This run uses the ASAP7 PDK with modified .lib files. The gates' delay, capacitance and power values were changed, so the results differ from those of the original ASAP7. The other PDK files (.lef, .gds, wire RC) are unchanged.

<file path="src/rtl/lapido_mem_pkg.sv">
// Shared definitions for the Lapido MEM stage: access-size encodings,
// FSM state type and the default bus timeout.
package lapido_mem_pkg;

  localparam logic [1:0] SIZE_WORD = 2'b00;
  localparam logic [1:0] SIZE_HALF = 2'b01;
  localparam logic [1:0] SIZE_BYTE = 2'b10;

  localparam int DEFAULT_TIMEOUT_CYCLES = 255;

  typedef enum logic [1:0] {
    ST_IDLE   = 2'b00,
    ST_ACCESS = 2'b01,
    ST_DONE   = 2'b10
  } mem_state_t;

endpackage

</file>
<file path="src/rtl/mem_lane_align.sv">
// Combinational lane steering for the MEM stage: byte enables, store-data
// replication, load extraction/extension and misalignment detection.
module mem_lane_align
  import lapido_mem_pkg::*;
(
  input  logic [1:0]  addr_lo,
  input  logic [1:0]  size,
  input  logic        signed_load,
  input  logic [31:0] store_data,
  input  logic [31:0] rdata,
  output logic [3:0]  byte_en,
  output logic [31:0] wdata,
  output logic [31:0] load_data,
  output logic        misaligned
);

  logic [31:0] shifted;

  // Decode size and low address bits into lane controls and aligned load data.
  always_comb begin
    shifted    = rdata >> {addr_lo, 3'b000};
    byte_en    = 4'b1111;
    wdata      = store_data;
    load_data  = shifted;
    misaligned = 1'b0;
    case (size)
      SIZE_BYTE: begin
        byte_en   = 4'b0001 << addr_lo;
        wdata     = {4{store_data[7:0]}};
        load_data = signed_load ? {{24{shifted[7]}}, shifted[7:0]}
                                : {24'd0, shifted[7:0]};
      end
      SIZE_HALF: begin
        byte_en    = addr_lo[1] ? 4'b1100 : 4'b0011;
        wdata      = {2{store_data[15:0]}};
        load_data  = signed_load ? {{16{shifted[15]}}, shifted[15:0]}
                                 : {16'd0, shifted[15:0]};
        misaligned = addr_lo[0];
      end
      default: begin
        // Word, and the reserved encoding which behaves as a word.
        misaligned = |addr_lo;
      end
    endcase
  end

endmodule

</file>
<file path="src/rtl/mem_access_stage.sv">
// Lapido MEM stage: converts EX/MEM load/store controls into a req/ack
// data-memory transaction, stalls upstream while it is outstanding and
// presents results to mem_wb.
module mem_access_stage
  import lapido_mem_pkg::*;
#(
  parameter int TIMEOUT_CYCLES = DEFAULT_TIMEOUT_CYCLES
) (
  input  logic        clock,
  input  logic        reset_n,
  input  logic        memRead_in,
  input  logic        memWrite_in,
  input  logic        memToReg_in,
  input  logic [1:0]  accessSize_in,
  input  logic        signedLoad_in,
  input  logic [31:0] ALUResult_in,
  input  logic [31:0] storeData_in,
  output logic        busReq,
  output logic        busWe,
  output logic [31:0] busAddr,
  output logic [3:0]  busByteEn,
  output logic [31:0] busWData,
  input  logic [31:0] busRData,
  input  logic        busAck,
  output logic        stall,
  output logic        misaligned,
  output logic        busError,
  output logic [31:0] DataOutDataMemory,
  output logic        memToReg,
  output logic [31:0] ALUResult
);

  // Counter runs from 0; the access aborts on the cycle it reads LAST_CNT.
  localparam logic [7:0] LAST_CNT = 8'(TIMEOUT_CYCLES - 1);

  mem_state_t  state_q, state_d;
  logic [31:0] addr_q, addr_d;
  logic [1:0]  size_q, size_d;
  logic        signed_q, signed_d;
  logic [31:0] sdata_q, sdata_d;
  logic        we_q, we_d;
  logic        mtr_q, mtr_d;
  logic [7:0]  cnt_q, cnt_d;
  logic [31:0] rdata_q, rdata_d;
  logic        err_q, err_d;

  logic        in_idle, in_access, in_done;
  logic        mem_op;
  logic        stall_c, mis_c;

  logic [1:0]  al_addr_lo;
  logic [1:0]  al_size;
  logic [3:0]  al_byte_en;
  logic [31:0] al_wdata;
  logic [31:0] al_load;
  logic        al_mis;

  assign in_idle   = (state_q == ST_IDLE);
  assign in_access = (state_q == ST_ACCESS);
  assign in_done   = (state_q == ST_DONE);
  assign mem_op    = memRead_in | memWrite_in;

  // In IDLE the aligner checks the incoming op; afterwards it works from
  // the latched transaction so the bus stays stable until ack.
  assign al_addr_lo = in_idle ? ALUResult_in[1:0] : addr_q[1:0];
  assign al_size    = in_idle ? accessSize_in     : size_q;

  mem_lane_align u_align (
    .addr_lo     (al_addr_lo),
    .size        (al_size),
    .signed_load (signed_q),
    .store_data  (sdata_q),
    .rdata       (busRData),
    .byte_en     (al_byte_en),
    .wdata       (al_wdata),
    .load_data   (al_load),
    .misaligned  (al_mis)
  );

  // Next-state, transaction latching, timeout counting and data capture.
  always_comb begin
    state_d  = state_q;
    addr_d   = addr_q;
    size_d   = size_q;
    signed_d = signed_q;
    sdata_d  = sdata_q;
    we_d     = we_q;
    mtr_d    = mtr_q;
    cnt_d    = cnt_q;
    rdata_d  = rdata_q;
    err_d    = err_q;
    stall_c  = 1'b0;
    mis_c    = 1'b0;
    case (state_q)
      ST_IDLE: begin
        cnt_d = 8'd0;
        if (mem_op) begin
          if (al_mis) begin
            mis_c = 1'b1;
          end else begin
            addr_d   = ALUResult_in;
            size_d   = accessSize_in;
            signed_d = signedLoad_in;
            sdata_d  = storeData_in;
            we_d     = memWrite_in;
            mtr_d    = memToReg_in;
            rdata_d  = 32'd0;
            err_d    = 1'b0;
            stall_c  = 1'b1;
            state_d  = ST_ACCESS;
          end
        end
      end
      ST_ACCESS: begin
        stall_c = 1'b1;
        cnt_d   = cnt_q + 8'd1;
        if (busAck) begin
          rdata_d = we_q ? 32'd0 : al_load;
          state_d = ST_DONE;
        end else if (cnt_q == LAST_CNT) begin
          rdata_d = 32'd0;
          err_d   = 1'b1;
          state_d = ST_DONE;
        end
      end
      ST_DONE: begin
        state_d = ST_IDLE;
      end
      default: begin
        state_d = ST_IDLE;
      end
    endcase
  end

  // State and latched-transaction registers; reset abandons any access.
  always_ff @(posedge clock or negedge reset_n) begin
    if (!reset_n) begin
      state_q  <= ST_IDLE;
      addr_q   <= 32'd0;
      size_q   <= SIZE_WORD;
      signed_q <= 1'b0;
      sdata_q  <= 32'd0;
      we_q     <= 1'b0;
      mtr_q    <= 1'b0;
      cnt_q    <= 8'd0;
      rdata_q  <= 32'd0;
      err_q    <= 1'b0;
    end else begin
      state_q  <= state_d;
      addr_q   <= addr_d;
      size_q   <= size_d;
      signed_q <= signed_d;
      sdata_q  <= sdata_d;
      we_q     <= we_d;
      mtr_q    <= mtr_d;
      cnt_q    <= cnt_d;
      rdata_q  <= rdata_d;
      err_q    <= err_d;
    end
  end

  // Bus side is a pure decode of registered state: no path from busAck.
  assign busReq    = in_access;
  assign busWe     = in_access & we_q;
  assign busAddr   = in_access ? {addr_q[31:2], 2'b00} : 32'd0;
  assign busByteEn = in_access ? al_byte_en : 4'd0;
  assign busWData  = in_access ? al_wdata : 32'd0;

  // Pipeline-facing outputs; stall and misaligned are forced low in reset.
  assign stall             = reset_n & stall_c;
  assign misaligned        = reset_n & mis_c;
  assign busError          = in_done & err_q;
  assign DataOutDataMemory = in_done ? rdata_q : 32'd0;
  assign ALUResult         = in_idle ? ALUResult_in : addr_q;
  assign memToReg          = in_idle ? memToReg_in : mtr_q;

endmodule

</file>
<file path="config.mk">
export PLATFORM = asap7
export DESIGN_NAME = mem_access_stage
export DESIGN_NICKNAME = d
export VERILOG_FILES = /design/src/rtl/lapido_mem_pkg.sv /design/src/rtl/mem_lane_align.sv /design/src/rtl/mem_access_stage.sv
export SDC_FILE = /design/constraint.sdc
export NUM_CORES = 1
export LEC_CHECK = 0
export ABC_CLOCK_PERIOD_IN_PS = 1600
export BUFFER_PORTS_ARGS = -buffer_cell BUFx2_ASAP7_75t_R
export CAP_MARGIN = 10
export CELL_PAD_IN_SITES_DETAIL_PLACEMENT = 1
export CELL_PAD_IN_SITES_GLOBAL_PLACEMENT = 1
export CORE_ASPECT_RATIO = 2
export CORE_MARGIN = 1.5
export CORE_UTILIZATION = 44
export CORNER = TC
export DETAILED_ROUTE_END_ITERATION = 6
export GPL_TIMING_DRIVEN = 0
export PLACE_DENSITY_LB_ADDON = 0.1
export SKIP_LAST_GASP = 1
export SLEW_MARGIN = 20
export SYNTH_ARGS = -nofsm -noshare
export SYNTH_HDL_FRONTEND = slang
export SYNTH_SLANG_ARGS = --single-unit
export TC_NLDM_LIB_FILES = /design/modified/asap7sc7p5t_AO_RVT_TT_nldm_211120.lib /design/modified/asap7sc7p5t_INVBUF_RVT_TT_nldm_220122.lib /design/modified/asap7sc7p5t_OA_RVT_TT_nldm_211120.lib /design/modified/asap7sc7p5t_SIMPLE_RVT_TT_nldm_211120.lib /design/modified/asap7sc7p5t_SEQ_RVT_TT_nldm_220123.lib
</file>
<file path="constraint.sdc">
# times in ps, capacitances in fF
create_clock -name clock -period 1600 [get_ports clock]
set_input_delay 160 -clock clock [delete_from_list [all_inputs] [get_ports clock]]
set_output_delay 160 -clock clock [all_outputs]
set_load 5 [all_outputs]
</file>
<file path="asap7_excerpts/config.mk">
# Excerpt of asap7/config.mk
# A value set with ?= is a default, which the design's own settings replace.
export DONT_USE_CELLS          = *x1p*_ASAP7* *xp*_ASAP7*
export DONT_USE_CELLS          += SDF* ICG*
export IO_PLACER_H             ?= M4
export IO_PLACER_V             ?= M5
export PLACE_DENSITY ?= 0.60
export MIN_ROUTING_LAYER       ?= M2
export MIN_CLK_ROUTING_LAYER   ?= M4
export MAX_ROUTING_LAYER       ?= M7
</file>
<file path="asap7_excerpts/tech.lef">
# Excerpt of asap7/lef/asap7_tech_1x_201209.lef
LAYER M2
  TYPE ROUTING ;
  DIRECTION HORIZONTAL ;
  WIDTH 0.018 ;
  PITCH 0.045 0.036 ;
END M2
LAYER M3
  TYPE ROUTING ;
  DIRECTION VERTICAL ;
  PITCH 0.036 ;
  WIDTH 0.018 ;
END M3
LAYER M4
  TYPE ROUTING ;
  DIRECTION HORIZONTAL ;
  PITCH 0.048 ;
  WIDTH 0.024 ;
END M4
LAYER M5
  TYPE ROUTING ;
  DIRECTION VERTICAL ;
  PITCH 0.048 ;
  WIDTH 0.024 ;
END M5
LAYER M6
  TYPE ROUTING ;
  DIRECTION HORIZONTAL ;
  PITCH 0.064 ;
  WIDTH 0.032 ;
END M6
LAYER M7
  TYPE ROUTING ;
  DIRECTION VERTICAL ;
  PITCH 0.064 ;
  WIDTH 0.032 ;
  TYPE ROUTING ;
  DIRECTION VERTICAL ;
END M7
# Excerpt of asap7/lef/asap7sc7p5t_28_R_1x_220121a.lef
SITE asap7sc7p5t
  CLASS CORE ;
  SIZE 0.054 BY 0.270 ;
END asap7sc7p5t
</file>
<file path="asap7_excerpts/setRC.tcl">
# Excerpt of asap7/setRC.tcl
# Resistance in kohm and capacitance in fF, per um of wire. Final timing uses extracted values instead.
set_layer_rc -layer M2 -resistance 4.62311E-02 -capacitance 1.84542E-01
set_layer_rc -layer M3 -resistance 3.63251E-02 -capacitance 1.53955E-01
set_layer_rc -layer M4 -resistance 2.03083E-02 -capacitance 1.89434E-01
set_layer_rc -layer M5 -resistance 1.93005E-02 -capacitance 1.71593E-01
set_layer_rc -layer M6 -resistance 1.18619E-02 -capacitance 1.76146E-01
set_layer_rc -layer M7 -resistance 1.25311E-02 -capacitance 1.47030E-01
set_wire_rc -signal -resistance 3.23151E-02 -capacitance 1.73323E-01
set_wire_rc -clock -resistance 5.13971E-02 -capacitance 1.44549E-01
</file>
<file path="asap7_excerpts/modified/cells.lib">
/* modified .lib: these are not the original PDK's values */
/* Excerpt of the modified library that the flow read. Cells: for some kinds of gate, the type with
   the most total area after synthesis. Some cells of the worst setup path after layout are
   included. Some of that path's arcs have their delay table, with only the index points near the
   path's slews and loads. The other tables are samples, cut to their first index points. All files
   have the units and conditions of the first. Everything else is left out. */
/* /design/modified/asap7sc7p5t_AO_RVT_TT_nldm_211120.lib (modified) */
library (asap7sc7p5t_AO_RVT_TT_nldm_211120) {
  delay_model : table_lookup;
  capacitive_load_unit (1,ff);
  leakage_power_unit : "1pW";
  time_unit : "1ps";
  voltage_unit : "1V";
  nom_voltage : 0.7;
  lu_table_template (delay_template_7x7_x1) {
    variable_1 : input_net_transition;
    variable_2 : total_output_net_capacitance;
  }
  cell (AO21x1_ASAP7_75t_R) {
    area : 0.08748;
    leakage_power () {
      value : 198.986;
    }
    pin (Y) {
      direction : output;
      function : "(A1 * A2) + (B)";
      timing () {
        related_pin : "A1";
        timing_sense : positive_unate;
        timing_type : combinational;
        cell_rise (delay_template_7x7_x1) {
          index_1 ("5, 10");
          index_2 ("0.72, 1.44");
          values ( \
            "23.055, 27.5802", \
            "24.587, 29.1099" \
          );
        }
      }
    }
    pin (A1) {
      direction : input;
      capacitance : 0.511543;
    }
    pin (A2) {
      direction : input;
      capacitance : 0.524418;
    }
    pin (B) {
      direction : input;
      capacitance : 0.525078;
    }
  }
}
/* /design/modified/asap7sc7p5t_INVBUF_RVT_TT_nldm_220122.lib (modified) */
library (asap7sc7p5t_INVBUF_RVT_TT_nldm_211120) {
  lu_table_template (delay_template_7x7_x1) {
    variable_1 : input_net_transition;
    variable_2 : total_output_net_capacitance;
  }
  cell (BUFx2_ASAP7_75t_R) {
    area : 0.0729;
    leakage_power () {
      value : 156.89;
    }
    pin (Y) {
      direction : output;
      function : "A";
    }
    pin (A) {
      direction : input;
      capacitance : 0.502222;
    }
  }
  cell (BUFx6f_ASAP7_75t_R) {
    area : 0.1458;
    pin (Y) {
      direction : output;
      function : "A";
      timing () {
        related_pin : "A";
        timing_sense : positive_unate;
        timing_type : combinational;
        cell_rise (delay_template_7x7_x1) {
          index_1 ("20, 40");
          index_2 ("5.76, 11.52");
          values ( \
            "37.8461, 45.098", \
            "46.4961, 53.8277" \
          );
        }
      }
    }
    pin (A) {
      direction : input;
      capacitance : 1.1307;
    }
  }
  cell (INVx1_ASAP7_75t_R) {
    area : 0.04374;
    leakage_power () {
      value : 61.3906;
    }
    pin (Y) {
      direction : output;
      function : "!A";
      timing () {
        related_pin : "A";
        timing_sense : negative_unate;
        timing_type : combinational;
        cell_rise (delay_template_7x7_x1) {
          index_1 ("5, 10");
          index_2 ("0.72, 1.44, 2.88");
          values ( \
            "7.39065, 10.5301, 16.6658", \
            "9.30832, 12.429, 18.5248" \
          );
        }
      }
    }
    pin (A) {
      direction : input;
      capacitance : 0.564134;
    }
  }
}
/* /design/modified/asap7sc7p5t_OA_RVT_TT_nldm_211120.lib (modified) */
library (asap7sc7p5t_OA_RVT_TT_nldm_211120) {
  lu_table_template (delay_template_7x7_x1) {
    variable_1 : input_net_transition;
    variable_2 : total_output_net_capacitance;
  }
  power_lut_template (power_template_7x7_x1) {
    variable_1 : input_transition_time;
    variable_2 : total_output_net_capacitance;
  }
  cell (OA21x2_ASAP7_75t_R) {
    area : 0.10206;
    leakage_power () {
      value : 321.858;
    }
    pin (Y) {
      direction : output;
      function : "(A1 * B) + (A2 * B)";
      timing () {
        related_pin : "A2";
        timing_sense : positive_unate;
        timing_type : combinational;
        cell_rise (delay_template_7x7_x1) {
          index_1 ("80, 160");
          index_2 ("1.44, 2.88");
          values ( \
            "70.5412, 77.6604", \
            "88.3568, 95.8721" \
          );
        }
      }
      internal_power () {
        related_pin : "B";
        when : "(!A1 * A2)";
        rise_power (power_template_7x7_x1) {
          index_1 ("5, 10");
          index_2 ("1.44, 2.88, 5.76");
          values ( \
            "0.102979, 0.107956, 0.113005", \
            "0.100784, 0.10561, 0.110788" \
          );
        }
      }
    }
    pin (A1) {
      direction : input;
      capacitance : 0.52695;
    }
    pin (A2) {
      direction : input;
      capacitance : 0.555646;
    }
    pin (B) {
      direction : input;
      capacitance : 0.544021;
    }
  }
}
/* /design/modified/asap7sc7p5t_SIMPLE_RVT_TT_nldm_211120.lib (modified) */
library (asap7sc7p5t_SIMPLE_RVT_TT_nldm_211120) {
  lu_table_template (delay_template_7x7_x1) {
    variable_1 : input_net_transition;
    variable_2 : total_output_net_capacitance;
  }
  power_lut_template (power_template_7x7_x1) {
    variable_1 : input_transition_time;
    variable_2 : total_output_net_capacitance;
  }
  cell (AND2x2_ASAP7_75t_R) {
    area : 0.08748;
    pin (Y) {
      direction : output;
      function : "(A * B)";
      timing () {
        related_pin : "A";
        timing_sense : positive_unate;
        timing_type : combinational;
        cell_fall (delay_template_7x7_x1) {
          index_1 ("20, 40, 80");
          index_2 ("1.44, 2.88");
          values ( \
            "28.9783, 32.5259", \
            "36.5486, 40.1983", \
            "47.8909, 51.8099" \
          );
        }
      }
    }
    pin (A) {
      direction : input;
      capacitance : 0.449493;
    }
    pin (B) {
      direction : input;
      capacitance : 0.489479;
    }
  }
  cell (AND3x1_ASAP7_75t_R) {
    area : 0.08748;
    leakage_power () {
      value : 137.034;
    }
    pin (Y) {
      direction : output;
      function : "(A * B * C)";
    }
    pin (A) {
      direction : input;
      capacitance : 0.548472;
    }
    pin (B) {
      direction : input;
      capacitance : 0.514304;
    }
    pin (C) {
      direction : input;
      capacitance : 0.51363;
    }
  }
  cell (NAND2x1_ASAP7_75t_R) {
    area : 0.08748;
    leakage_power () {
      value : 160.574;
    }
    pin (Y) {
      direction : output;
      function : "(!A) + (!B)";
      timing () {
        related_pin : "B";
        timing_sense : negative_unate;
        timing_type : combinational;
        cell_fall (delay_template_7x7_x1) {
          index_1 ("10, 20, 40, 80");
          index_2 ("1.44, 2.88, 5.76");
          values ( \
            "15.72, 22.0542, 34.7301", \
            "20.0565, 27.1509, 39.758", \
            "25.8558, 35.4457, 50.1147", \
            "32.7235, 45.9312, 65.8682" \
          );
        }
      }
      internal_power () {
        related_pin : "B";
        rise_power (power_template_7x7_x1) {
          index_1 ("5, 10, 20");
          index_2 ("0.72, 1.44");
          values ( \
            "0.104703, 0.108868", \
            "0.100584, 0.103847", \
            "0.0965093, 0.0989923" \
          );
        }
      }
    }
    pin (A) {
      direction : input;
      capacitance : 1.03969;
    }
    pin (B) {
      direction : input;
      capacitance : 1.03985;
    }
  }
  cell (NOR2x1_ASAP7_75t_R) {
    area : 0.08748;
    leakage_power () {
      value : 89.4485;
    }
    pin (Y) {
      direction : output;
      function : "(!A * !B)";
      timing () {
        related_pin : "B";
        timing_sense : negative_unate;
        timing_type : combinational;
        cell_fall (delay_template_7x7_x1) {
          index_1 ("20, 40, 80");
          index_2 ("1.44, 2.88");
          values ( \
            "30.4099, 40.7274", \
            "40.1275, 53.7188", \
            "53.219, 71.964" \
          );
        }
      }
    }
    pin (A) {
      direction : input;
      capacitance : 0.86117;
    }
    pin (B) {
      direction : input;
      capacitance : 0.874775;
    }
  }
  cell (OR3x1_ASAP7_75t_R) {
    area : 0.08748;
    leakage_power () {
      value : 84.9564;
    }
    pin (Y) {
      direction : output;
      function : "(A) + (B) + (C)";
      timing () {
        related_pin : "C";
        timing_sense : positive_unate;
        timing_type : combinational;
        cell_fall (delay_template_7x7_x1) {
          index_1 ("40, 80");
          index_2 ("0.72, 1.44, 2.88");
          values ( \
            "68.6553, 75.8009, 87.5551", \
            "79.0581, 86.5072, 98.6696" \
          );
        }
      }
    }
    pin (A) {
      direction : input;
      capacitance : 0.632915;
    }
    pin (B) {
      direction : input;
      capacitance : 0.591776;
    }
    pin (C) {
      direction : input;
      capacitance : 0.592082;
    }
  }
  cell (TIEHIx1_ASAP7_75t_R) {
    area : 0.04374;
    leakage_power () {
      value : 1.0522;
    }
    pin (H) {
      direction : output;
      function : "1";
    }
  }
  cell (XOR2x2_ASAP7_75t_R) {
    area : 0.16038;
    leakage_power () {
      value : 332.62;
    }
    pin (Y) {
      direction : output;
      function : "(A * !B) + (!A * B)";
      timing () {
        related_pin : "A";
        timing_sense : positive_unate;
        timing_type : combinational;
        when : "!B";
        cell_rise (delay_template_7x7_x1) {
          index_1 ("5, 10");
          index_2 ("1.44, 2.88");
          values ( \
            "38.7475, 45.3189", \
            "40.7766, 47.3435" \
          );
        }
      }
    }
    pin (A) {
      direction : input;
      capacitance : 1.16025;
    }
    pin (B) {
      direction : input;
      capacitance : 1.22476;
    }
  }
}
/* /design/modified/asap7sc7p5t_SEQ_RVT_TT_nldm_220123.lib (modified) */
library (asap7sc7p5t_SEQ_RVT_TT_nldm_220123) {
  lu_table_template (delay_template_7x7) {
    variable_1 : input_net_transition;
    variable_2 : total_output_net_capacitance;
  }
  power_lut_template (passive_power_template_7x1) {
    variable_1 : input_transition_time;
  }
  cell (DFFASRHQNx1_ASAP7_75t_R) {
    area : 0.37908;
    leakage_power () {
      value : 444.375;
    }
    pin (QN) {
      direction : output;
      function : "IQN";
      timing () {
        related_pin : "CLK";
        timing_sense : non_unate;
        timing_type : rising_edge;
        cell_rise (delay_template_7x7) {
          index_1 ("10, 20, 40, 80");
          index_2 ("1.44, 2.88, 5.76");
          values ( \
            "64.5971, 74.0707, 89.7306", \
            "68.3408, 77.8042, 93.4587", \
            "74.516, 83.9915, 99.6504", \
            "83.2877, 92.7633, 108.422" \
          );
        }
      }
    }
    pin (CLK) {
      direction : input;
      capacitance : 0.59714;
      internal_power () {
        when : "(!D * !RESETN * !SETN * !QN)";
        rise_power (passive_power_template_7x1) {
          index_1 ("5, 10");
          values ( \
            "0.245653, 0.242979" \
          );
        }
      }
    }
    pin (D) {
      direction : input;
      capacitance : 0.724566;
    }
    pin (RESETN) {
      direction : input;
      capacitance : 0.954329;
    }
    pin (SETN) {
      direction : input;
      capacitance : 1.39249;
    }
    ff (IQN,IQNN) {
      clear : "!SETN";
      clocked_on : "CLK";
      next_state : "!D";
      preset : "!RESETN";
    }
  }
}
</file>
The following results are with the modified .lib, not the original.
The excerpt's cells in the synthesized netlist --
Instances and area:
- DFFASRHQNx1 | number 112, area 42.457 um^2
- OA21x2 | number 91, area 9.287 um^2
- NAND2x1 | number 92, area 8.048 um^2
- NOR2x1 | number 75, area 6.561 um^2
- AND3x1 | number 73, area 6.386 um^2
- AO21x1 | number 73, area 6.386 um^2
- BUFx2 | number 64, area 4.666 um^2
- INVx1 | number 58, area 2.537 um^2
- AND2x2 | number 23, area 2.012 um^2
- OR3x1 | number 15, area 1.312 um^2
- BUFx6f | number 8, area 1.166 um^2
- XOR2x2 | number 1, area 0.160 um^2
- TIEHIx1 | number 1, area 0.044 um^2
- other types (20) | number 95, area 11.751 um^2
- total | number 781, area 102.774 um^2

Cell delays on the worst setup path of the routed design --
Extracted parasitics: loads include the wires, and delays are computed at the effective capacitance, not at the whole load.
Start of the path: path type flip-flop to output port, launch clock arrival 105.5 ps
Arc by arc:
- DFFASRHQNx1 | pins CLK -> QN, edges rise -> rise, input wire delay 0.0 ps, slew at the input 38.5 ps, output load 2.32 fF, arc delay 79.8 ps, arrival at the output 185.3 ps
- BUFx6f | pins A -> Y, edges rise -> rise, input wire delay 0.1 ps, slew at the input 38.5 ps, output load 9.79 fF, arc delay 50.3 ps, arrival at the output 235.7 ps
- NAND2x1 | pins B -> Y, edges rise -> fall, input wire delay 0.9 ps, slew at the input 34.5 ps, output load 4.49 fF, arc delay 40.9 ps, arrival at the output 277.5 ps
- OR3x1 | pins C -> Y, edges fall -> fall, input wire delay 0.3 ps, slew at the input 55.9 ps, output load 2.61 fF, arc delay 89.6 ps, arrival at the output 367.3 ps
- AND2x2 | pins A -> Y, edges fall -> fall, input wire delay 0.2 ps, slew at the input 50.6 ps, output load 1.23 fF, arc delay 39.0 ps, arrival at the output 406.5 ps
- BUFx2 | pins A -> Y, edges fall -> fall, input wire delay 0.1 ps, slew at the input 12.0 ps, output load 8.18 fF, arc delay 56.1 ps, arrival at the output 462.7 ps
- NAND2x1 | pins A -> Y, edges fall -> rise, input wire delay 0.9 ps, slew at the input 57.7 ps, output load 6.26 fF, arc delay 79.5 ps, arrival at the output 543.0 ps
- OA21x2 | pins A2 -> Y, edges rise -> rise, input wire delay 0.8 ps, slew at the input 106.1 ps, output load 0.95 fF, arc delay 73.9 ps, arrival at the output 617.7 ps
- NOR2x1 | pins B -> Y, edges rise -> fall, input wire delay 0.1 ps, slew at the input 23.9 ps, output load 1.46 fF, arc delay 32.4 ps, arrival at the output 650.2 ps
- BUFx2 | pins A -> Y, edges fall -> fall, input wire delay 0.3 ps, slew at the input 66.0 ps, output load 5.18 fF, arc delay 74.5 ps, arrival at the output 725.0 ps
End of the path: data arrival time 725.5 ps, data required time 1440.0 ps, setup slack 714.5 ps

The following results are with the modified .lib, not the original.
==> results by group <==
Status
  – Status: complete, no violations

Timing
  – WHS: between 70 and 80 ps
  – Fmax achieved: between 1000 and 1500 MHz
  – Fin. max-slew vios: 0
  – Final min period: around 890 ps
  – Worst Clk Skew: 8.24 ps
  – RSZ-0062 raised after global routing: no
  – Slew headroom: 0.665
  – Final setup viols: 0
  – Post-Route Setup TNS: 0 ps
  – Post-route setup slack: approximately 700 ps
  – Worst-Margin Slew: ~110 ps
  – Final Cycle Share: 0.553
  – Endpoints failing hold: 0

Synthesis
  – Ys async rst share: 1.00
  – Sequential fraction of the synthesis area: 0.413
  – Synth Flop Type: DFFASRHQNx1
  – Synth warn: 1
  – Post-synthesis cell type count: 33
  – Synth area leader: DFFASRHQNx1
  – Mapped Area: roughly 100 um^2
  – Cells after synthesis: roughly 800
  – Largest cells by area after synthesis: DFFASRHQNx1, OA21x2, NAND2x1, NOR2x1, AND3x1
  – Proportion of netlist area held by the largest area contributor: 0.413
  – Syn avg cell area: between 0.1 and 0.15 um^2
  – Synthesized flop and latch total: around 110

Finish
  – Fillers: 1,841
  – Diode count: 0
  – Syn-to-layout area delta: 30.1%
  – # nets final: around 1.3k
  – Most frequent cells in the layout: BUFx2, DFFASRHQNx1, TIEHIx1, NAND2x1, OA21x2
  – Share of layout cells above drive strength 1: 0.431
  – Most common cell after layout, fill and taps aside: BUFx2

Route
  – First DRT Iteration DRCs: around 140
  – DR vias: about 8.6k
  – Remaining DRCs: 0
  – First drt pass iteration count: 4
  – WL/cell: 2.45 um
  – Via/cell ratio: about 6.6
  – Post-Route WL: 3210 um
  – Post-route ant nets: 0

Global routing
  – Number of global-route vias before repair: around 8.5k
  – First-pass GRT wire length: 4860 um
  – Grt ovf: 0
  – Largest net degree at the start of global routing: 40
  – Global-route usage over all layers: 0.113

Clocking
  – Clk slew on worst S/H paths: 40 ps
  – H-tree depth: 3
  – Total CTS buffers: 9
  – Clock buffer depth: 2
  – Resized cells post-CTS: 0
  – Clk Latency, worst-skew pair: approximately 110 ps
  – Hold_buf cts: 0
  – Post-CTS setup buffers: 0
  – Root buf cell: BUFx8
  – TritonCTS clock tree: done
  – Clock sinks: approximately 110

Worst setup path
  – Reg-to-reg setup timing slack: between 900 and 1000 ps
  – Critical Path Sink Type: output port
  – CP delay by family, top: simple AND/OR/NAND/NOR gates
  – Arrival time worst endpoint: a little over 700 ps
  – WP data required: around 1400 ps
  – Crit path max-delay cell type: OR3x1
  – Critical setup path kind: reg2out
  – CP cell instances: BUFx6f, NAND2x1, OR3x1, AND2x2, BUFx2, NAND2x1, OA21x2, NOR2x1, BUFx2
  – Crit start category: flop
  – Crit path max fanout: 10
  – Max stage delay on crit path: around 90 ps
  – Buf+Inv Stages, Crit Path: 3
  – CP startpoint: state_q[1]
  – Worst reg2reg startpoint: state_q[0]

Place
  – Dpl hpwl: approximately 2700 um
  – DP Worst Slack: between 800 and 900 ps
  – Port bufs: 240
  – Routability cong.: 0.556

Floorplan
  – Die area: 340 um^2
  – Initial core utilization: 0.448
  – Die width: 13.8 um
  – Placeable core area: 229 um^2
  – # IOs: ~240
  – Rows: slightly below 80
  – Die Ht: about 25 um

Power
  – Worst IR Drop VDD: between 1 and 1.5 mV
  – Power Dens Cells: between 4000 and 5000 mW/mm^2
  – Static leakage: roughly 140 nW

Job
  – Max cap viols: 0

Worst hold path
  – Min-delay src: err_q
  – Hold/Removal Path Class: reg2reg
[layer usage]
layer | share of wire | track usage | wire length [um] | up-vias
M1 | - | - | - | 3247
M2 | 0.31 | 0.200 | 981 | 4758
M3 | 0.54 | 0.259 | 1730 | 510
M4 | 0.11 | 0.0555 | 354 | 122
M5 | 0.044 | 0.0340 | 141 | 0
M6 | 0 | 0 | 0 | 0
M7 | 0 | 0 | 0 | -
[where the power goes]
group	switching, W	leakage [nW]	internal [W]
registers	0.0000299	29.8	0.000114
clock network	0.0000341	3.71	0.0000139
logic	0.000273	108	0.000125
total	0.000337	141	0.000254
[layout make-up]
cell class / instances / area (um^2) / share of cell area
Buffer: 83 / 6.82 / 0.0510
Clock buffer: 12 / 1.92 / 0.0144
Clock inverter: 4 / 0.627 / 0.00469
Inverter: 60 / 2.65 / 0.0198
Multi-Input combinational cell: 524 / 50.8 / 0.379
Sequential cell: 112 / 42.5 / 0.317
Tap cell: 158 / 4.61 / 0.0344
Tie cell: 114 / 4.99 / 0.0373
Timing Repair Buffer: 243 / 18.9 / 0.141
[worst reg2reg max path: stages, from the launching register on]
cell and delay [ps]:
DFFASRHQNx1 69, BUFx3 49, BUFx3 62, INVx1 46, NAND2x1 47, INVx2 32, AND3x1 49, OR2x2 53
AO21x1 44, BUFx2 78, AO221x1 56
[metrics by stage]
stage               total power [W]  utilization  instances  instance area, um^2
floorplan                  0.000460            -        893                  108
global placement           0.000543        0.566       1291                  130
detailed placement         0.000547        0.572       1294                  131
CTS                        0.000594        0.583       1310                  134
global route               0.000616        0.583       1310                  134
finish                     0.000591        0.583       1310                  134
[synth_stat cells, types with 3 or more instances]
library cell,number
AND3x1,73
AO221x1,24
AND4x1,3
OA22x2,8
OA211x2,24
NOR2x1,75
BUFx2,64
OA21x2,91
OR3x1,15
INVx1,58
BUFx6f,8
DFFASRHQNx1,112
AND2x2,23
BUFx3,10
NAND2x1,92
AO21x1,73
AOI21x1,3
OR2x2,3
AO32x1,3
AO22x1,3
[registers in the layout (all words and copies together), names as in the netlist]
signal / count
addr_q: 32
size_q: 2
signed_q: 1
sdata_q: 32
cnt_q: 8
mtr_q: 1
err_q: 1
state_q: 2
we_q: 1
rdata_q: 32
[path summary, 6_finish.rpt]
path                                      to  cells after the start
worst min register to register         err_q                      1
min in group asynchronous        rdata_q[27]                      2
worst max register to register   rdata_q[30]                     10
max in group asynchronous          addr_q[5]                      3
worst max-delay path            busWData[26]                      9
worst min-delay path                   err_q                      1
[cells by family after synthesis]
| group | after synthesis | synth area share |
|---|---|---|
| and+or+nand+nor | 289 | 0.248 |
| xor gates and xnor gates | 1 | 0.00156 |
| buffers and inverters | 143 | 0.0922 |
| other | 2 | 0.000851 |
| AOI/OAI and AO/OA | 234 | 0.244 |
| DFF | 112 | 0.413 |
(Power assumes the default switching activity.)
